[src/rtl/strassen_seq_ctrl_if.sv]
// Control/address bundle between the Strassen sequencer (master) and the ALU/regfile datapath (slave).
// STRASSEN_SINGLE_STEP_EN adds the step input used by the single-step HOLD state.
interface strassen_seq_ctrl_if #(
    parameter int ADDR_W = 5
);
    logic              start;
    logic              busy;
    logic              done;
    logic [2:0]        alu_op;
    logic [ADDR_W-1:0] ra;
    logic [ADDR_W-1:0] rb;
    logic [ADDR_W-1:0] wa;
    logic              mem_we;
    logic [4:0]        op_idx;
`ifdef STRASSEN_SINGLE_STEP_EN
    logic              step;

    modport master (input start, input step, output busy, output done, output alu_op,
                    output ra, output rb, output wa, output mem_we, output op_idx);
    modport slave  (output start, output step, input busy, input done, input alu_op,
                    input ra, input rb, input wa, input mem_we, input op_idx);
`else
    modport master (input start, output busy, output done, output alu_op,
                    output ra, output rb, output wa, output mem_we, output op_idx);
    modport slave  (output start, input busy, input done, input alu_op,
                    input ra, input rb, input wa, input mem_we, input op_idx);
`endif
endinterface

[src/rtl/strassen_seq_ctrl.sv]
// Sequencer for one 2x2 block Strassen multiply: steps a 25-op microprogram over a shared ALU/regfile.
// Optional macro STRASSEN_SINGLE_STEP_EN parks the FSM in HOLD after each write-back until step=1.
module strassen_seq_ctrl #(
    parameter int ADDR_W  = 5,
    parameter int A_BASE  = 0,
    parameter int B_BASE  = 4,
    parameter int T_BASE  = 8,
    parameter int M_BASE  = 10,
    parameter int C_BASE  = 17,
    parameter int ADD_LAT = 1,
    parameter int MUL_LAT = 2
) (
    input logic                  clk,
    input logic                  rst,
    strassen_seq_ctrl_if.master  bus
);
    localparam logic [2:0] IDLE = 3'd0;
    localparam logic [2:0] EXEC = 3'd1;
    localparam logic [2:0] WB   = 3'd2;
    localparam logic [2:0] DONE = 3'd3;
`ifdef STRASSEN_SINGLE_STEP_EN
    localparam logic [2:0] HOLD = 3'd4;
`endif

    localparam int MAX_LAT = (ADD_LAT > MUL_LAT) ? ADD_LAT : MUL_LAT;
    localparam int CNT_W   = (MAX_LAT > 1) ? $clog2(MAX_LAT) : 1;

    typedef struct packed {
        logic [1:0] op;
        logic [4:0] a;
        logic [4:0] b;
        logic [4:0] d;
    } uop_t;

    // Operand symbols: 0-3 A11..A22, 4-7 B11..B22, 8-9 T0/T1, 10-16 M1..M7, 17-20 C11..C22
    function automatic uop_t uop(input logic [4:0] i);
        case (i)
            5'd0:    uop = {2'd0, 5'd0,  5'd3,  5'd8};
            5'd1:    uop = {2'd0, 5'd4,  5'd7,  5'd9};
            5'd2:    uop = {2'd2, 5'd8,  5'd9,  5'd10};
            5'd3:    uop = {2'd0, 5'd2,  5'd3,  5'd8};
            5'd4:    uop = {2'd2, 5'd8,  5'd4,  5'd11};
            5'd5:    uop = {2'd1, 5'd5,  5'd7,  5'd9};
            5'd6:    uop = {2'd2, 5'd0,  5'd9,  5'd12};
            5'd7:    uop = {2'd1, 5'd6,  5'd4,  5'd9};
            5'd8:    uop = {2'd2, 5'd3,  5'd9,  5'd13};
            5'd9:    uop = {2'd0, 5'd0,  5'd1,  5'd8};
            5'd10:   uop = {2'd2, 5'd8,  5'd7,  5'd14};
            5'd11:   uop = {2'd1, 5'd2,  5'd0,  5'd8};
            5'd12:   uop = {2'd0, 5'd4,  5'd5,  5'd9};
            5'd13:   uop = {2'd2, 5'd8,  5'd9,  5'd15};
            5'd14:   uop = {2'd1, 5'd1,  5'd3,  5'd8};
            5'd15:   uop = {2'd0, 5'd6,  5'd7,  5'd9};
            5'd16:   uop = {2'd2, 5'd8,  5'd9,  5'd16};
            5'd17:   uop = {2'd0, 5'd10, 5'd13, 5'd8};
            5'd18:   uop = {2'd1, 5'd8,  5'd14, 5'd8};
            5'd19:   uop = {2'd0, 5'd8,  5'd16, 5'd17};
            5'd20:   uop = {2'd0, 5'd12, 5'd14, 5'd18};
            5'd21:   uop = {2'd0, 5'd11, 5'd13, 5'd19};
            5'd22:   uop = {2'd1, 5'd10, 5'd11, 5'd8};
            5'd23:   uop = {2'd0, 5'd8,  5'd12, 5'd8};
            5'd24:   uop = {2'd0, 5'd8,  5'd15, 5'd20};
            default: uop = '0;
        endcase
    endfunction

    function automatic logic [ADDR_W-1:0] addr(input logic [4:0] s);
        int v;
        if (s < 5'd4)       v = A_BASE + int'(s);
        else if (s < 5'd8)  v = B_BASE + int'(s) - 4;
        else if (s < 5'd10) v = T_BASE + int'(s) - 8;
        else if (s < 5'd17) v = M_BASE + int'(s) - 10;
        else                v = C_BASE + int'(s) - 17;
        addr = ADDR_W'(v);
    endfunction

    // Counter holds remaining EXEC cycles minus one, so a latency of 1 leaves EXEC immediately.
    function automatic logic [CNT_W-1:0] lat_of(input logic [4:0] i);
        lat_of = (uop(i).op == 2'd2) ? CNT_W'(MUL_LAT - 1) : CNT_W'(ADD_LAT - 1);
    endfunction

    logic [2:0]       state;
    logic [4:0]       idx;
    logic [CNT_W-1:0] lat_cnt;
    uop_t             cur;

    assign cur = uop(idx);

    always_ff @(posedge clk or posedge rst) begin
        if (rst) begin
            state   <= IDLE;
            idx     <= '0;
            lat_cnt <= '0;
        end else begin
            case (state)
                IDLE: if (bus.start) begin
                    state   <= EXEC;
                    idx     <= '0;
                    lat_cnt <= lat_of(5'd0);
                end
                EXEC: begin
                    if (lat_cnt == '0) state <= WB;
                    else               lat_cnt <= lat_cnt - 1'b1;
                end
                WB: begin
                    if (idx == 5'd24) begin
                        state <= DONE;
                    end else begin
                        idx     <= idx + 5'd1;
                        lat_cnt <= lat_of(idx + 5'd1);
`ifdef STRASSEN_SINGLE_STEP_EN
                        state   <= HOLD;
`else
                        state   <= EXEC;
`endif
                    end
                end
`ifdef STRASSEN_SINGLE_STEP_EN
                HOLD: if (bus.step) begin
                    state   <= EXEC;
                    lat_cnt <= lat_of(idx);
                end
`endif
                DONE: begin
                    state <= IDLE;
                    idx   <= '0;
                end
                default: state <= IDLE;
            endcase
        end
    end

    always_comb begin
        bus.busy   = 1'b0;
        bus.done   = 1'b0;
        bus.alu_op = '0;
        bus.ra     = '0;
        bus.rb     = '0;
        bus.wa     = '0;
        bus.mem_we = 1'b0;
        bus.op_idx = '0;
        case (state)
            EXEC, WB: begin
                bus.busy   = 1'b1;
                bus.alu_op = {1'b0, cur.op};
                bus.ra     = addr(cur.a);
                bus.rb     = addr(cur.b);
                bus.op_idx = idx;
                if (state == WB) begin
                    bus.mem_we = 1'b1;
                    bus.wa     = addr(cur.d);
                end
            end
`ifdef STRASSEN_SINGLE_STEP_EN
            HOLD: begin
                bus.busy   = 1'b1;
                bus.op_idx = idx;
            end
`endif
            DONE: bus.done = 1'b1;
            default: ;
        endcase
    end
endmodule

[src/flat_wrapper.sv]
// flat-port wrapper written by rule: the top's interface ports become plain ports
module strassen_seq_ctrl_flat 
#(
    parameter int ADDR_W  = 5,
    parameter int A_BASE  = 0,
    parameter int B_BASE  = 4,
    parameter int T_BASE  = 8,
    parameter int M_BASE  = 10,
    parameter int C_BASE  = 17,
    parameter int ADD_LAT = 1,
    parameter int MUL_LAT = 2
)
  (clk, rst, bus_start, bus_busy, bus_done, bus_alu_op, bus_ra, bus_rb, bus_wa, bus_mem_we, bus_op_idx);
  strassen_seq_ctrl_if #(.ADDR_W(ADDR_W)) bus_i ();
  input logic clk;
  input logic rst;
  input wire logic [$bits(bus_i.start)-1:0] bus_start;
  output wire logic [$bits(bus_i.busy)-1:0] bus_busy;
  output wire logic [$bits(bus_i.done)-1:0] bus_done;
  output wire logic [$bits(bus_i.alu_op)-1:0] bus_alu_op;
  output wire logic [$bits(bus_i.ra)-1:0] bus_ra;
  output wire logic [$bits(bus_i.rb)-1:0] bus_rb;
  output wire logic [$bits(bus_i.wa)-1:0] bus_wa;
  output wire logic [$bits(bus_i.mem_we)-1:0] bus_mem_we;
  output wire logic [$bits(bus_i.op_idx)-1:0] bus_op_idx;
  assign bus_i.start = bus_start;
  assign bus_busy = bus_i.busy;
  assign bus_done = bus_i.done;
  assign bus_alu_op = bus_i.alu_op;
  assign bus_ra = bus_i.ra;
  assign bus_rb = bus_i.rb;
  assign bus_wa = bus_i.wa;
  assign bus_mem_we = bus_i.mem_we;
  assign bus_op_idx = bus_i.op_idx;
  strassen_seq_ctrl #(.ADDR_W(ADDR_W), .A_BASE(A_BASE), .B_BASE(B_BASE), .T_BASE(T_BASE), .M_BASE(M_BASE), .C_BASE(C_BASE), .ADD_LAT(ADD_LAT), .MUL_LAT(MUL_LAT)) u_core (.clk(clk), .rst(rst), .bus(bus_i));
endmodule
[config.mk]
export PLATFORM = asap7
export DESIGN_NAME = strassen_seq_ctrl_flat
export DESIGN_NICKNAME = d
export VERILOG_FILES = /design/src/rtl/strassen_seq_ctrl_if.sv /design/src/rtl/strassen_seq_ctrl.sv /design/src/flat_wrapper.sv
export SDC_FILE = /design/constraint.sdc
export NUM_CORES = 1
export LEC_CHECK = 0
export ABC_AREA = 1
export BUFFER_PORTS_ARGS = -buffer_cell BUFx2_ASAP7_75t_R
export CAP_MARGIN = 10
export CORE_ASPECT_RATIO = 0.75
export CORE_MARGIN = 1
export CORE_UTILIZATION = 45
export CORNER = TC
export DETAILED_ROUTE_END_ITERATION = 16
export PLACE_DENSITY = 0.83
export SETUP_SLACK_MARGIN = 50.0
export SYNTH_ARGS = -nofsm -noshare
export SYNTH_HDL_FRONTEND = slang
export SYNTH_SLANG_ARGS = --single-unit
[constraint.sdc]
# times in ps, capacitances in fF
create_clock -name clk -period 258 [get_ports clk]
set_clock_uncertainty 15 [all_clocks]
set_input_delay 51.6 -clock clk [delete_from_list [all_inputs] [get_ports clk]]
set_output_delay 51.6 -clock clk [all_outputs]
set_load 3 [all_outputs]
[asap7_excerpts/config.mk]
# Excerpt of asap7/config.mk
# The design's config.mk overrides what is set with ?=.
export DONT_USE_CELLS          = *x1p*_ASAP7* *xp*_ASAP7*
export DONT_USE_CELLS          += SDF* ICG*
export PLACE_DENSITY ?= 0.60
export MIN_ROUTING_LAYER       ?= M2
export MIN_CLK_ROUTING_LAYER   ?= M4
export MAX_ROUTING_LAYER       ?= M7
[asap7_excerpts/tech.lef]
# Excerpt of asap7/lef/asap7_tech_1x_201209.lef
LAYER M1
  TYPE ROUTING ;
  DIRECTION VERTICAL ;
  PITCH 0.036 ;
  WIDTH 0.018 ;
END M1
LAYER M2
  TYPE ROUTING ;
  DIRECTION HORIZONTAL ;
  WIDTH 0.018 ;
  PITCH 0.045 0.036 ;
END M2
LAYER M3
  TYPE ROUTING ;
  DIRECTION VERTICAL ;
  PITCH 0.036 ;
  WIDTH 0.018 ;
END M3
LAYER M4
  TYPE ROUTING ;
  DIRECTION HORIZONTAL ;
  PITCH 0.048 ;
  WIDTH 0.024 ;
END M4
LAYER M5
  TYPE ROUTING ;
  DIRECTION VERTICAL ;
  PITCH 0.048 ;
  WIDTH 0.024 ;
END M5
LAYER M6
  TYPE ROUTING ;
  DIRECTION HORIZONTAL ;
  PITCH 0.064 ;
  WIDTH 0.032 ;
END M6
LAYER M7
  TYPE ROUTING ;
  DIRECTION VERTICAL ;
  PITCH 0.064 ;
  WIDTH 0.032 ;
  TYPE ROUTING ;
  DIRECTION VERTICAL ;
END M7
# Excerpt of asap7/lef/asap7sc7p5t_28_R_1x_220121a.lef
SITE asap7sc7p5t
  CLASS CORE ;
  SIZE 0.054 BY 0.270 ;
END asap7sc7p5t
[asap7_excerpts/setRC.tcl]
# Excerpt of asap7/setRC.tcl
# kohm/um and fF/um, for estimates until the routed wires are extracted.
set_layer_rc -layer M2 -resistance 4.62311E-02 -capacitance 1.84542E-01
set_layer_rc -layer M3 -resistance 3.63251E-02 -capacitance 1.53955E-01
set_layer_rc -layer M4 -resistance 2.03083E-02 -capacitance 1.89434E-01
set_layer_rc -layer M5 -resistance 1.93005E-02 -capacitance 1.71593E-01
set_layer_rc -layer M6 -resistance 1.18619E-02 -capacitance 1.76146E-01
set_layer_rc -layer M7 -resistance 1.25311E-02 -capacitance 1.47030E-01
set_wire_rc -signal -resistance 3.23151E-02 -capacitance 1.73323E-01
set_wire_rc -clock -resistance 5.13971E-02 -capacitance 1.44549E-01
[asap7_excerpts/cells.lib]
/* Parts of the Liberty data used for synthesis and timing (excerpt, values as in the source). It
   holds, for a selection of cell families, the type with the most instances after synthesis of the
   first run. Some cells of the worst setup path after synthesis of the first run are included.
   Delay tables are given for some arcs of that path. Further tables are examples, with their first
   few index points only. All files have the units and conditions of the first. Everything else is
   left out. */
/* asap7/lib/NLDM/asap7sc7p5t_INVBUF_RVT_TT_nldm_220122.lib.gz */
library (asap7sc7p5t_INVBUF_RVT_TT_nldm_211120) {
  delay_model : table_lookup;
  capacitive_load_unit (1,ff);
  leakage_power_unit : "1pW";
  time_unit : "1ps";
  voltage_unit : "1V";
  nom_temperature : 25;
  nom_voltage : 0.7;
  operating_conditions (PVT_0P7V_25C) {
    process : 1;
    temperature : 25;
    voltage : 0.7;
  }
  lu_table_template (delay_template_7x7_x1) {
    variable_1 : input_net_transition;
    variable_2 : total_output_net_capacitance;
  }
  cell (INVx1_ASAP7_75t_R) {
    area : 0.04374;
    pin (Y) {
      direction : output;
      function : "!A";
      timing () {
        related_pin : "A";
        timing_sense : negative_unate;
        timing_type : combinational;
        cell_rise (delay_template_7x7_x1) {
          index_1 ("5, 10, 20, 40, 80, 160, 320");
          index_2 ("0.72, 1.44, 2.88, 5.76, 11.52, 23.04, 46.08");
          values ( \
            "6.90715, 9.84125, 15.5755, 26.9756, 49.6911, 95.0852, 185.841", \
            "8.69936, 11.6159, 17.3129, 28.738, 51.4415, 96.774, 187.526", \
            "11.5932, 15.2686, 21.1646, 32.4575, 55.0418, 100.506, 191.151", \
            "15.6899, 20.6986, 28.2361, 39.9619, 62.513, 107.798, 198.791", \
            "21.0838, 28.1233, 38.7407, 54.3196, 77.9532, 123.03, 213.516", \
            "28.5652, 38.3047, 53.061, 74.7708, 106.1, 154.007, 243.749", \
            "38.8422, 52.0426, 72.259, 102.852, 146.785, 210.057, 305.864" \
          );
        }
      }
    }
    pin (A) {
      direction : input;
      capacitance : 0.619928;
      rise_capacitance : 0.619928;
      fall_capacitance : 0.619647;
    }
  }
}
/* asap7/lib/NLDM/asap7sc7p5t_OA_RVT_TT_nldm_211120.lib.gz */
library (asap7sc7p5t_OA_RVT_TT_nldm_211120) {
  cell (OAI21x1_ASAP7_75t_R) {
    area : 0.11664;
    leakage_power () {
      value : 140.085;
    }
    pin (Y) {
      direction : output;
      function : "(!A1 * !A2) + (!B)";
    }
    pin (A1) {
      direction : input;
      capacitance : 1.1124;
      rise_capacitance : 1.1124;
      fall_capacitance : 1.09705;
    }
    pin (A2) {
      direction : input;
      capacitance : 0.952497;
      rise_capacitance : 0.952497;
      fall_capacitance : 0.952422;
    }
    pin (B) {
      direction : input;
      capacitance : 1.25069;
      rise_capacitance : 1.24855;
      fall_capacitance : 1.25069;
    }
  }
}
/* asap7/lib/NLDM/asap7sc7p5t_SIMPLE_RVT_TT_nldm_211120.lib.gz */
library (asap7sc7p5t_SIMPLE_RVT_TT_nldm_211120) {
  lu_table_template (delay_template_7x7_x1) {
    variable_1 : input_net_transition;
    variable_2 : total_output_net_capacitance;
  }
  power_lut_template (power_template_7x7_x1) {
    variable_1 : input_transition_time;
    variable_2 : total_output_net_capacitance;
  }
  cell (NAND2x1_ASAP7_75t_R) {
    area : 0.08748;
    leakage_power () {
      value : 91.2355;
    }
    pin (Y) {
      direction : output;
      function : "(!A) + (!B)";
      internal_power () {
        related_pin : "B";
        rise_power (power_template_7x7_x1) {
          index_1 ("5, 10, 20");
          index_2 ("0.72, 1.44, 2.88");
          values ( \
            "0.193895, 0.201608, 0.207855", \
            "0.186267, 0.19231, 0.1993", \
            "0.178721, 0.183319, 0.190284" \
          );
        }
      }
    }
    pin (A) {
      direction : input;
      capacitance : 0.990183;
      rise_capacitance : 0.990183;
      fall_capacitance : 0.953971;
    }
    pin (B) {
      direction : input;
      capacitance : 0.990331;
      rise_capacitance : 0.988843;
      fall_capacitance : 0.990331;
    }
  }
  cell (NOR2x1_ASAP7_75t_R) {
    area : 0.08748;
    leakage_power () {
      value : 82.0628;
    }
    pin (Y) {
      direction : output;
      function : "(!A * !B)";
      timing () {
        related_pin : "B";
        timing_sense : negative_unate;
        timing_type : combinational;
        cell_fall (delay_template_7x7_x1) {
          index_1 ("5, 10, 20, 40, 80, 160, 320");
          index_2 ("0.72, 1.44, 2.88, 5.76, 11.52, 23.04, 46.08");
          values ( \
            "7.43746, 9.9339, 14.7059, 24.0768, 42.7838, 80.1094, 154.764", \
            "9.06089, 11.5417, 16.4448, 25.7787, 44.5342, 81.8424, 156.466", \
            "11.6821, 14.8341, 19.867, 29.299, 48.0189, 85.2409, 159.968", \
            "15.2783, 19.5744, 26.2043, 36.3938, 55.0684, 92.5107, 166.811", \
            "20.1884, 25.9605, 35.1044, 48.7026, 69.7167, 107.044, 181.205", \
            "26.9752, 34.8514, 47.2917, 66.0905, 94.0984, 135.964, 210.14", \
            "36.3657, 47.0843, 63.6853, 89.4632, 127.108, 184.665, 268.804" \
          );
        }
      }
    }
    pin (A) {
      direction : input;
      capacitance : 1.00136;
      rise_capacitance : 0.963743;
      fall_capacitance : 1.00136;
    }
    pin (B) {
      direction : input;
      capacitance : 1.01718;
      rise_capacitance : 1.01718;
      fall_capacitance : 1.01471;
    }
  }
}
# The excerpt's cells in the synthesized netlist of the first run
# cell count area_um2
set synth_cells_by_type {}
lappend synth_cells_by_type {NAND2x1 28 2.449}
lappend synth_cells_by_type {NOR2x1 23 2.012}
lappend synth_cells_by_type {OAI21x1 20 2.333}
lappend synth_cells_by_type {INVx1 15 0.656}
lappend synth_cells_by_type {{types not in the excerpt (23)} 97 12.218}
lappend synth_cells_by_type {{all cells} 183 19.668}

# Cell delays on the worst setup path before layout of the first run
# OpenSTA, ideal clock, no wires.
dict set report synth_launch {
  path_type {reg-to-output}
  launch_clk_at_ps 0.0
}
# cell arc edge_in_out input_slew_ps fanout output_load_fF cell_delay_ps
set synth_arcs {}
lappend synth_arcs {DFFASRHQNx1 CLK->QN rise->fall 0.0 4 3.11 66.6}
lappend synth_arcs {INVx1 A->Y fall->rise 39.6 10 9.25 53.5}
lappend synth_arcs {OAI21x1 A2->Y rise->fall 85.0 4 3.09 29.4}
lappend synth_arcs {NOR2x1 B->Y fall->rise 35.5 2 1.98 22.0}
lappend synth_arcs {NOR2x1 B->Y rise->fall 27.8 2 2.06 19.1}
lappend synth_arcs {OAI21x1 A1->Y fall->rise 24.2 1 1.02 17.3}
lappend synth_arcs {NOR2x1 B->Y rise->fall 20.2 1 3.00 20.3}
dict set report synth_path_end {
  arrival_ps 228.2
  required_ps 191.4
  path_slack_ps -36.8
}

==> impl_metrics.sql, run 1 <==
INSERT INTO impl_metrics (metric_group, metric, value, unit) VALUES
('detailed_routing', 'vias', '1982', ''),
('die', 'fp.dieArea', '74.4', 'um^2'),
('synth', 'synthSimpleGateAreaFrac', '0.380', ''),
('detailed_routing', 'detail_routed_net_length_per_standard_cell', '1.82', 'um'),
('sta', 'post-route-worst-setup-slack', '-79.5', 'ps'),
('synth', 'synth_top_cell_by_area', 'DFFASRHQNx1', ''),
('grt', 'global_route.usage.total', '0.0977', ''),
('finish', 'final_layout_size_suffix_gt1_frac', '0.509', ''),
('detailed_routing', 'viasPerCell', '6.37', ''),
('grt', 'grt_pass1_wl', '896', 'um'),
('worst_setup_path', 'critPathArrivalTime', '271', 'ps'),
('worst_setup_path', 'critical_path.reg2reg.startpoint', 'u_core.idx[1]$_DFFE_PP0P_', ''),
('detailed_routing', 'wl', '566', 'um'),
('placed_design', 'dp_slack', '-35.3', 'ps'),
('synth', 'synth_comb_area_leader', 'simple AND/OR/NAND/NOR gates', ''),
('detailed_routing', 'drcViolationCount', '0', ''),
('die', 'floorplan.initialDensity', '0.482', ''),
('sta', 'report.final.slew_viol_count', '0', ''),
('power', 'power.switching_fraction', '0.515', ''),
('sta', 'measured_slew_at_the_worst_slew_check_pin', '73.1', 'ps'),
('placed_design', 'buffer_ports.inserted', '26', ''),
('finish', 'flow.area_growth_from_synthesis', '56.6', '%'),
('power', 'internal-power', '0.395', 'mW'),
('synth', 'postSynthAreaPerCell', '0.107', 'um^2'),
('worst_setup_path', 'setup.reg_to_reg.worst_slack', '-18', 'ps'),
('power', 'power.density', '26400', 'nW/um^2'),
('detailed_routing', 'uppermost_routed_layer', 'M5', ''),
('synth', 'synth-xor-area-share', '0.0245', ''),
('synth', 'synth_largest_type_area_fraction', '0.154', ''),
('detailed_routing', 'm4_length', '81', 'um'),
('synth', 'ys_seq_area_frac', '0.154', ''),
('clocking', 'htree_levels', '1', ''),
('finish', 'filler_cell_count', '188', ''),
('finish', 'design.final.nets', '276', ''),
('placed_design', 'placedInstanceArea', '27.2', 'um^2'),
('sta', 'final-hold-violation-count', '0', ''),
('worst_hold_path', 'hold_path.class', 'primary input to asynchronous set/reset pin', ''),
('placed_design', 'place_congestion', '0.554', ''),
('worst_setup_path', 'critical_path.endpoint', 'bus_rb[0]', ''),
('sta', 'setup_viol', '28', ''),
('die', 'io-pin-count', '29', ''),
('die', 'die_width', '9.63', 'um'),
('grt', 'first_global_vias', '1852', ''),
('sta', 'final_period_minus_worst_setup_slack', '338', 'ps'),
('sta', 'finalCritPeriodShare', '1.31', ''),
('worst_setup_path', 'worst-endpoint-required', '191', 'ps'),
('detailed_routing', 'drt.antenna.violating_nets', '0', ''),
('grt', 'grt-ovfl-total', '0', ''),
('worst_setup_path', 'setup.worst_path.end_class', 'output port', ''),
('worst_setup_path', 'reg2reg_to', 'u_core.idx[0]$_DFFE_PP0P_', ''),
('synth', 'yosys_register_bits', '8', ''),
('clocking', 'cts_tree', 'built', ''),
('clocking', 'clk_transition_reported_paths', '19', 'ps'),
('power', 'share_comb_of_total_power', '0.897', ''),
('power', 'power.switching', '0.420', 'mW'),
('power', 'pwr-share-clk', '0.032', ''),
('die', 'die-height', '7.73', 'um'),
('outcome', 'violations', 'setup timing', ''),
('outcome', 'status', 'finished with violations', ''),
('power', 'ir_worst_vdd', '8.99', 'mV'),
('clocking', 'clk_path_buf_depth', '2', ''),
('synth', 'synth-compound-area-share', '0.328', ''),
('sta', 'fmax', '2960', 'MHz'),
('clocking', 'tritoncts.num_buffers', '3', ''),
('synth', 'mappedNetlistArea', '19.7', 'um^2'),
('synth', 'post_synth_num_cell_types', '27', ''),
('placed_design', 'dp_hpwl', '431', 'um'),
('synth', 'area_share_of_fa_ha_maj_cells_after_synthesis', '0', ''),
('worst_setup_path', 'worst-path-max-fanout', '5', ''),
('worst_setup_path', 'criticalPathCategory', 'flop to output port', ''),
('finish', 'layout.area.seq', '3.03', 'um^2');
## logic make-up after synthesis
| group | count (synthesis) |
|---|---|
| AND/OR/NAND/NOR | 79 |
| AO/OA/AOI/OAI | 57 |
| buffers and inverters | 34 |
| flip-flops | 8 |
| XOR/XNOR | 3 |
| other | 2 |
## worst max-delay path: stages (launching register included)
cell         delay, ps
DFFASRHQNx1         83
INVx2               33
NOR2x2              24
NOR2x1              19
NOR2x1              18
AOI21x1             16
NOR2x1              14
BUFx3               22
## Yosys cell counts
master and number:
AND2x2 9, NOR2x2 1, OAI22x1 1, NAND2x2 2, AOI21x1 19, NOR2x1 23
TIEHIx1 1, INVx1 15, NAND2x1 28, BUFx6f 1, BUFx2 10, BUFx3 2
TIELOx1 1, OR3x1 4, AO21x1 9, AOI211x1 2, DFFASRHQNx1 8, INVx3 2
AND4x1 2, OAI21x1 20, NOR3x1 1, BUFx4f 1, XOR2x2 3, INVx2 3
OA21x2 6, NAND3x1 4, AND3x1 5
## registers in the layout, indices dropped and copies added (netlist names)
signal          flops
u_core.idx          5
u_core.state        2
u_core.lat_cnt      1
## what timing repair did
item | CTS | global route
pin swaps | 28 | 18
cloned | 1 | 0
endpoints found under the setup margin | 31 | 31
resized for setup | 53 | 8
setup buffers | 10 | 4
## through the flow
stage / setup TNS [ps] / total power, mW / std cells
floorplan: -219 / 0.499 / 191
global placement: -469 / 0.672 / 293
detailed placement: -550 / 0.677 / 293
CTS: -1310 / 0.788 / 307
global route: -1526 / 0.840 / 311
finish: -1376 / 0.815 / 311
## worst min path at each step
| stage | end | slack, ps | depth (start not counted) |
|---|---|---|---|
| 3_3_place_gp | u_core.state[0]$_DFFE_PP0P_ | 41 | 1 |
| 5_1_grt | u_core.state[1]$_DFFE_PP0P_ | 11 | 2 |
| 2_1_floorplan | u_core.idx[0]$_DFFE_PP0P_ | 32 | 1 |
| 4_1_cts | u_core.state[1]$_DFFE_PP0P_ | 10 | 2 |
| 6_report | u_core.state[0]$_DFFE_PP0P_ | 9 | 2 |
| 3_5_place_dp | u_core.state[0]$_DFFE_PP0P_ | 43 | 1 |
## layout make-up
| type | instances | share of cell area |
|---|---|---|
| clock buffer | 3 | 0.00710 |
| inverter | 20 | 0.0369 |
| multi-input combinational | 139 | 0.497 |
| sequential | 8 | 0.0984 |
| tap | 40 | 0.0379 |
| tie | 10 | 0.0142 |
| timing repair buffer | 91 | 0.308 |
## power groups by stage
stage	Combinational, mW	Clock (mW)	Sequential [mW]
6_report	0.731	0.0264	0.0577
5_1_grt	0.755	0.0272	0.0585
4_1_cts	0.705	0.0257	0.0577
3_5_place_dp	0.620	0	0.0573
3_3_place_gp	0.615	0	0.0569
2_1_floorplan	0.443	0	0.0558
## layout by cell type (no fill, tap or decap)
| cell type | count |
|---|---|
| XOR2x2 | 3 |
| AND4x2 | 1 |
| AOI21x1 | 19 |
| AO21x2 | 1 |
| INVx3 | 3 |
| AND4x1 | 1 |
| NAND2x1 | 23 |
| BUFx2 | 6 |
| NOR3x1 | 1 |
| NAND3x2 | 1 |
| OR3x1 | 4 |
| AND2x2 | 5 |
| TIELOx1 | 2 |
| AO21x1 | 8 |
| BUFx3 | 61 |
| BUFx6f | 27 |
| TIEHIx1 | 8 |
| DFFASRHQNx1 | 8 |
| NAND2x2 | 7 |
| NAND3x1 | 3 |
| INVx2 | 7 |
| INVx1 | 9 |
| AND2x4 | 4 |
| OAI22x1 | 1 |
| INVx6 | 1 |
| AOI211x1 | 2 |
| NOR2x2 | 5 |
| OAI21x1 | 20 |
| OA21x2 | 6 |
| NOR2x1 | 19 |
| AND3x1 | 5 |
## layer usage
layer,vias up,track usage
M1,756,-
M2,1055,0.220
M3,150,0.194
M4,21,0.0487
M5,0,0.0141
M6,0,0
M7,-,0
No activity file was read; power rests on OpenSTA's default activity.
==> run 2, diff against run 1 <==
--- a/config.mk
+++ b/config.mk
@@ -8,12 +8,14 @@
 export ABC_AREA = 1
 export BUFFER_PORTS_ARGS = -buffer_cell BUFx2_ASAP7_75t_R
 export CAP_MARGIN = 10
+export CELL_PAD_IN_SITES_DETAIL_PLACEMENT = 2
+export CELL_PAD_IN_SITES_GLOBAL_PLACEMENT = 2
 export CORE_ASPECT_RATIO = 0.75
 export CORE_MARGIN = 1
-export CORE_UTILIZATION = 45
+export CORE_UTILIZATION = 31
 export CORNER = TC
 export DETAILED_ROUTE_END_ITERATION = 16
-export PLACE_DENSITY = 0.83
+export PLACE_DENSITY = 0.9
 export SETUP_SLACK_MARGIN = 50.0
 export SYNTH_ARGS = -nofsm -noshare
 export SYNTH_HDL_FRONTEND = slang
==> run 2 against run 1 <==
The flow still finishes with violations (setup timing); worst hold slack gained 2.4 ps; clock power is essentially flat; die area grew 34%; via count grew 7.4%; maximum frequency shrank 2.2%; design area grew 4.2%; total power grew 7.4%; critical endpoint is now bus_wa[0]; highest routed layer unchanged.
==> impl_metrics.sql, run 2 (same netlist as run 1, synthesis figures left out) <==
INSERT INTO impl_metrics (metric_group, metric, value, unit) VALUES
('outcome', 'status', 'finished with violations', ''),
('outcome', 'violations', 'setup timing', ''),
('sta', 'post-route-worst-setup-slack', '-87.1', 'ps'),
('clocking', 'cts_tree', 'built', ''),
('finish', 'final_util', '0.521', ''),
('clocking', 'ctsRootBufferMaster', 'BUFx2', ''),
('clocking', 'clk_path_buf_depth', '2', ''),
('finish', 'highest_count_cells_in_the_layout_ignoring_fill_and_taps', 'BUFx3 (64), BUFx6f (32), NAND2x1 (24), OAI21x1 (20), AOI21x1 (19)', ''),
('worst_setup_path', 'timing.critical_path.from_type', 'flop', ''),
('detailed_routing', 'route.m3.wl', '455', 'um'),
('sta', 'worst_rel_slew_slack', '0.755', ''),
('worst_setup_path', 'worst-path-max-fanout', '7', ''),
('sta', 'totalNegativeSetupSlack', '-1561', 'ps'),
('worst_setup_path', 'setup.worst_path.end_class', 'output port', ''),
('worst_setup_path', 'worst-endpoint-required', '191', 'ps'),
('detailed_routing', 'm4_length', '59', 'um'),
('die', 'die_width', '11.2', 'um'),
('worst_setup_path', 'setup.reg_to_reg.worst_slack', '-28', 'ps'),
('die', 'die-height', '8.90', 'um'),
('power', 'power.density', '27300', 'nW/um^2'),
('placed_design', 'dp_hpwl', '583', 'um'),
('finish', 'filler_cell_count', '418', ''),
('detailed_routing', 'viasPerCell', '6.47', ''),
('die', 'placeableCoreArea', '61.6', 'um^2'),
('finish', 'design.final.nets', '284', ''),
('finish', 'top_regs', 'u_core.idx: 5 flops, u_core.state: 2 flops, u_core.lat_cnt: 1 flops', ''),
('detailed_routing', 'drcViolationCount', '0', ''),
('die', 'floorplan.initialDensity', '0.319', ''),
('clocking', 'tritoncts.num_buffers', '3', ''),
('worst_hold_path', 'hold_path.class', 'primary input to asynchronous set/reset pin', ''),
('placed_design', 'dp_slack', '-41.1', 'ps'),
('clocking', 'worstSkewPairLatency', '40', 'ps'),
('worst_setup_path', 'reg2reg_to', 'u_core.idx[0]$_DFFE_PP0P_', ''),
('sta', 'hold_slack', '11.1', 'ps'),
('sta', 'fmax', '2900', 'MHz'),
('worst_setup_path', 'r2r_cells', '9', ''),
('power', 'power.static_leakage', '36.9', 'nW'),
('grt', 'grt-ovfl-total', '0', ''),
('finish', 'antenna_cells_inserted', '0', ''),
('finish', 'flow.area_growth_from_synthesis', '63.2', '%'),
('sta', 'setup_viol', '29', ''),
('detailed_routing', 'drt_first_pass_iters', '2', ''),
('finish', 'layout.cells.most_common', 'BUFx3', ''),
('detailed_routing', 'vias', '2129', ''),
('sta', 'measured_slew_at_the_worst_slew_check_pin', '78.5', 'ps'),
('finish', 'largest_register_ff_count', '5', ''),
('die', 'placementRows', '25', ''),
('clocking', 'htree_levels', '1', ''),
('worst_setup_path', 'critPathArrivalTime', '279', 'ps'),
('sta', 'rsz0062_at_grt', 'true', ''),
('clocking', 'hold_fix_buffers_at_cts', '0', ''),
('die', 'io-pin-count', '29', ''),
('power', 'ir_worst_vdd', '4.17', 'mV'),
('placed_design', 'placedInstanceArea', '27.5', 'um^2'),
('placed_design', 'buffer_ports.inserted', '26', ''),
('grt', 'first_global_vias', '2064', ''),
('sta', 'final-hold-violation-count', '0', ''),
('finish', 'final_cell_area', '32.1', 'um^2'),
('grt', 'grt_start_max_net_pins', '12', ''),
('detailed_routing', 'wl', '888', 'um'),
('grt', 'global_route.usage.total', '0.102', ''),
('detailed_routing', 'initialDrtViolationCount', '15', ''),
('clocking', 'clk_transition_reported_paths', '18', 'ps'),
('detailed_routing', 'drt.antenna.violating_nets', '0', ''),
('detailed_routing', 'wl_m2', '353', 'um'),
('sta', 'report.final.slew_viol_count', '0', ''),
('sta', 'final_period_minus_worst_setup_slack', '345', 'ps'),
('detailed_routing', 'detail_routed_net_length_per_standard_cell', '2.70', 'um'),
('worst_setup_path', 'criticalPathCategory', 'flop to output port', ''),
('finish', 'regMostFlops', 'u_core.idx', ''),
('clocking', 'clock-sinks', '8', ''),
('die', 'fp.dieArea', '99.6', 'um^2'),
('sta', 'finalCritPeriodShare', '1.34', ''),
('grt', 'grt_pass1_wl', '1.22', 'mm'),
('run', 'timing.max_cap.violations', '0', ''),
('finish', 'final_layout_size_suffix_gt1_frac', '0.527', ''),
('placed_design', 'place_congestion', '0.543', ''),
('worst_setup_path', 'critical_path.reg2reg.startpoint', 'u_core.idx[1]$_DFFE_PP0P_', '');
## run 2: changes by cell type in the layout (fill, tap and decap cells not counted), sizes merged
cell / delta
BUF: +8
## run 2: timing repair
item,in CTS,in global routing
setup buffers,15,8
gates cloned,1,0
setup endpoints to repair,31,31
pin swaps,20,21
gates resized for setup,52,11
## run 2: critical path, stage by stage, from the launching register on
cell and delay, ps:
DFFASRHQNx1 79, BUFx6f 35, OAI21x1 28, BUFx3 27, AOI21x1 14, OAI21x1 19
AOI21x1 12, BUFx3 22
## run 2: through the flow
stage	std cells	power [mW]
finish	329	0.875
floorplan	191	0.499
CTS	321	0.807
global route	329	0.901
detailed placement	302	0.697
global placement	302	0.681
## run 2: cell type report
type                            count  area (um^2)  area share
Clock buffer                        3        0.219     0.00681
Inverter                           20         1.14      0.0354
Multi-Input combinational cell    139         15.3       0.478
Sequential cell                     8         3.03      0.0945
Tap cell                           50         1.46      0.0454
Tie cell                           10        0.437      0.0136
Timing Repair Buffer               99         10.5       0.327
## run 2: routing by layer
metal  GRT usage  part of all wire  vias up
M1             -                 -      772
M2         0.233              0.40     1223
M3         0.220              0.51      114
M4        0.0254             0.066       20
M5        0.0104             0.023        0
M6             0                 0        0
M7             0                 0        -
## run 2: worst max-delay path by stage
stage                     slack, ps   endpoint  cells past startpoint                        start
after CTS                       -78  bus_wa[0]                      7    u_core.idx[1]$_DFFE_PP0P_
after floorplan                 -23  bus_rb[4]                      5  u_core.state[1]$_DFFE_PP0P_
after global placement          -32  bus_rb[2]                      7    u_core.idx[1]$_DFFE_PP0P_
after global routing            -96  bus_rb[2]                      7    u_core.idx[1]$_DFFE_PP0P_
after detailed placement        -41  bus_rb[0]                      7    u_core.idx[1]$_DFFE_PP0P_
final                           -87  bus_wa[0]                      7    u_core.idx[1]$_DFFE_PP0P_
## run 2: where the power goes
group	internal, mW	leakage [nW]	total, mW	switching (mW)
combinational	0.360	35.5	0.791	0.431
clock	0.0119	0.205	0.0265	0.0145
sequential	0.0467	1.25	0.0575	0.0108
total	0.419	36.9	0.875	0.456
==> run 3, diff against run 2 <==
--- a/config.mk
+++ b/config.mk
@@ -6,16 +6,16 @@
 export NUM_CORES = 1
 export LEC_CHECK = 0
 export ABC_AREA = 1
-export BUFFER_PORTS_ARGS = -buffer_cell BUFx2_ASAP7_75t_R
 export CAP_MARGIN = 10
 export CELL_PAD_IN_SITES_DETAIL_PLACEMENT = 2
 export CELL_PAD_IN_SITES_GLOBAL_PLACEMENT = 2
 export CORE_ASPECT_RATIO = 0.75
 export CORE_MARGIN = 1
-export CORE_UTILIZATION = 31
+export CORE_UTILIZATION = 35
 export CORNER = TC
 export DETAILED_ROUTE_END_ITERATION = 16
-export PLACE_DENSITY = 0.9
+export DONT_BUFFER_PORTS = 1
+export PLACE_DENSITY = 0.91
 export SETUP_SLACK_MARGIN = 50.0
 export SYNTH_ARGS = -nofsm -noshare
 export SYNTH_HDL_FRONTEND = slang
==> run 3 against run 2 <==
The run still ends with setup timing unresolved; first-iteration DRC count shrank 40%; worst hold slack got worse by 0.79 ps; clock power down 3%; combinational power fell by 5.1%; register-to-register slack improved by 7 ps; maximum frequency up 1.8%; final cell count decreased by 7.6%; critical path type unchanged; setup slack better by 6.1 ps.
==> impl_metrics.sql, run 3 (same netlist as run 1, synthesis figures left out) <==
INSERT INTO impl_metrics (metric_group, metric, value, unit) VALUES
('outcome', 'status', 'finished with violations', ''),
('outcome', 'violations', 'setup timing', ''),
('die', 'floorplan.initialDensity', '0.369', ''),
('worst_setup_path', 'r2r_cells', '11', ''),
('placed_design', 'buffer_ports.inserted', '0', ''),
('sta', 'hold_slack', '10.3', 'ps'),
('finish', 'layout.cells.most_common', 'BUFx3', ''),
('sta', 'worst_rel_slew_slack', '0.766', ''),
('clocking', 'ctsRootBufferMaster', 'BUFx2', ''),
('finish', 'top_regs', 'u_core.idx: 5 flops, u_core.state: 2 flops, u_core.lat_cnt: 1 flops', ''),
('power', 'ir_worst_vdd', '8.63', 'mV'),
('grt', 'globalRoutem2Util', '0.272', ''),
('grt', 'globalRoutem4Util', '0.0557', ''),
('sta', 'final-hold-violation-count', '0', ''),
('detailed_routing', 'drcViolationCount', '0', ''),
('worst_setup_path', 'worst-endpoint-required', '191', 'ps'),
('grt', 'global_route.peak_usage_layer', 'M2', ''),
('clocking', 'clk_transition_reported_paths', '19', 'ps'),
('finish', 'filler_cell_count', '372', ''),
('finish', 'largest_register_ff_count', '5', ''),
('sta', 'post-route-worst-setup-slack', '-81.0', 'ps'),
('detailed_routing', 'wl', '997', 'um'),
('finish', 'regMostFlops', 'u_core.idx', ''),
('worst_hold_path', 'hold_path.class', 'primary input to asynchronous set/reset pin', ''),
('clocking', 'worstSkewPairLatency', '39', 'ps'),
('worst_setup_path', 'timing.critical_path.from_type', 'flop', ''),
('grt', 'global_route.usage.total', '0.122', ''),
('worst_setup_path', 'criticalPathCategory', 'flop to output port', ''),
('placed_design', 'place_congestion', '0.527', ''),
('worst_setup_path', 'setup.worst_path.end_class', 'output port', ''),
('sta', 'final_period_minus_worst_setup_slack', '339', 'ps'),
('sta', 'measured_slew_at_the_worst_slew_check_pin', '75.0', 'ps'),
('clocking', 'cts_tree', 'built', ''),
('die', 'placeableCoreArea', '53.3', 'um^2'),
('worst_setup_path', 'critical-path-slowest-cell', 'DFFASRHQNx1', ''),
('die', 'placementRows', '23', ''),
('finish', 'highest_count_cells_in_the_layout_ignoring_fill_and_taps', 'BUFx3 (47), BUFx6f (24), NAND2x1 (22), OAI21x1 (20), AOI21x1 (19)', ''),
('sta', 'setup_viol', '29', ''),
('grt', 'grt_start_max_net_pins', '14', ''),
('worst_setup_path', 'cp_top_family', 'flip-flops', ''),
('worst_setup_path', 'reg2reg_to', 'u_core.idx[4]$_DFFE_PP0P_', ''),
('finish', 'final_cell_area', '31.1', 'um^2'),
('finish', 'final_util', '0.584', ''),
('finish', 'multi_input_comb_area', '16.0', 'um^2'),
('worst_setup_path', 'critical_path.reg2reg.startpoint', 'u_core.idx[0]$_DFFE_PP0P_', ''),
('die', 'fp.dieArea', '90.5', 'um^2'),
('placed_design', 'placedInstanceArea', '25.4', 'um^2'),
('detailed_routing', 'viasPerCell', '7.26', ''),
('worst_setup_path', 'peak_per_stage_delay_on_the_critical_path', '73', 'ps'),
('detailed_routing', 'drt_first_pass_iters', '3', ''),
('die', 'io-pin-count', '29', ''),
('sta', 'finalCritPeriodShare', '1.31', ''),
('sta', 'fmax', '2950', 'MHz'),
('worst_setup_path', 'setup.reg_to_reg.worst_slack', '-21', 'ps'),
('grt', 'grt.m3_usage', '0.244', ''),
('run', 'timing.max_cap.violations', '0', ''),
('grt', 'first_global_vias', '1950', ''),
('finish', 'design.final.nets', '263', ''),
('power', 'power.density', '26800', 'nW/um^2'),
('worst_setup_path', 'critical-path-top-cell-by-count', 'OAI21x1', ''),
('worst_setup_path', 'critical_path_depth', '7', ''),
('clocking', 'htree_levels', '1', ''),
('clocking', 'clk_path_buf_depth', '2', ''),
('worst_setup_path', 'worst-path-max-fanout', '5', ''),
('power', 'power.static_leakage', '35.7', 'nW'),
('finish', 'layout.cells.non_filler', '304', ''),
('clocking', 'tritoncts.num_buffers', '3', ''),
('die', 'die_width', '10.7', 'um'),
('worst_setup_path', 'critPathArrivalTime', '272', 'ps'),
('sta', 'rsz0062_at_grt', 'true', ''),
('finish', 'flow.area_growth_from_synthesis', '58.3', '%'),
('clocking', 'clock-sinks', '8', ''),
('sta', 'totalNegativeSetupSlack', '-1299', 'ps'),
('worst_setup_path', 'path_cells', 'BUFx6f > OAI21x1 > BUFx3 > AND2x4 > NAND2x2 > NAND2x1 > OAI21x1', ''),
('detailed_routing', 'drt.antenna.violating_nets', '0', ''),
('detailed_routing', 'initialDrtViolationCount', '9', ''),
('finish', 'antenna_cells_inserted', '0', ''),
('worst_setup_path', 'crit_buf_inv', '2', ''),
('detailed_routing', 'vias', '2207', ''),
('finish', 'layout.area.seq', '3.03', 'um^2'),
('placed_design', 'dp_hpwl', '530', 'um'),
('grt', 'grt_pass1_wl', '1.26', 'mm'),
('die', 'die-height', '8.49', 'um'),
('sta', 'report.final.slew_viol_count', '0', ''),
('placed_design', 'placedCellCount', '272', ''),
('detailed_routing', 'detail_routed_net_length_per_standard_cell', '3.28', 'um'),
('finish', 'final_layout_size_suffix_gt1_frac', '0.516', ''),
('placed_design', 'dp_slack', '-18.3', 'ps'),
('power', 'p_total', '0.834', 'mW'),
('grt', 'grt-ovfl-total', '0', '');
run 3: changes by cell type in the layout (fill, tap and decap cells not counted), moves of 4 or more:
cell / delta
NOR2x1: -4
BUFx3: -17
NOR2x2: +4
BUFx12f: +4
BUFx6f: -8
run 3: report_power, final:
| part | switching (mW) | total (mW) | internal [mW] | leakage (nW) |
|---|---|---|---|---|
| Sequential | 0.0108 | 0.0575 | 0.0467 | 1.25 |
| Clock | 0.0138 | 0.0257 | 0.0119 | 0.205 |
| Combinational | 0.441 | 0.751 | 0.310 | 34.3 |
| Total | 0.465 | 0.834 | 0.368 | 35.7 |
run 3: final cells by class:
class                   instances  area share
clock buffers                   3     0.00703
inverters                      20      0.0379
multi-input cells             139       0.512
flip-flops and latches          8      0.0974
well taps                      46      0.0431
tie cells                      10      0.0141
repair buffers                 78       0.288
run 3: worst register-to-register path: stages (launching register included):
cell         delay (ps)
DFFASRHQNx1          68
BUFx6f               29
INVx5                10
BUFx6f               19
BUFx12f              19
BUFx12f              16
BUFx6f               16
BUFx12f              17
NAND3x2              11
NOR2x1               14
OAI21x1              12
AOI21x1              13
run 3: routing by layer:
metal  wire, um  share of wire
M3          460           0.46
M4          120           0.12
M7            0              0
M2          392           0.39
M6            0              0
M5           24          0.024
run 3: what timing repair did:
item / CTS / global route
hold buffers: 1 / 0
hold endpoints to repair: 8 / 0
resized for setup: 38 / 24
setup buffers: 15 / 12
gates cloned: 1 / 0
setup endpoints to repair: 31 / 31
pin swaps: 36 / 29
run 3: worst max-delay path by stage:
| stage | start | end | slack (ps) |
|---|---|---|---|
| 2_1_floorplan | u_core.state[1]$_DFFE_PP0P_ | bus_rb[4] | -23 |
| 3_3_place_gp | u_core.idx[1]$_DFFE_PP0P_ | bus_rb[0] | -12 |
| 3_5_place_dp | u_core.idx[1]$_DFFE_PP0P_ | bus_rb[1] | -18 |
| 4_1_cts | u_core.idx[0]$_DFFE_PP0P_ | bus_rb[0] | -57 |
| 5_1_grt | u_core.idx[1]$_DFFE_PP0P_ | bus_rb[2] | -85 |
| 6_report | u_core.idx[1]$_DFFE_PP0P_ | bus_rb[2] | -81 |
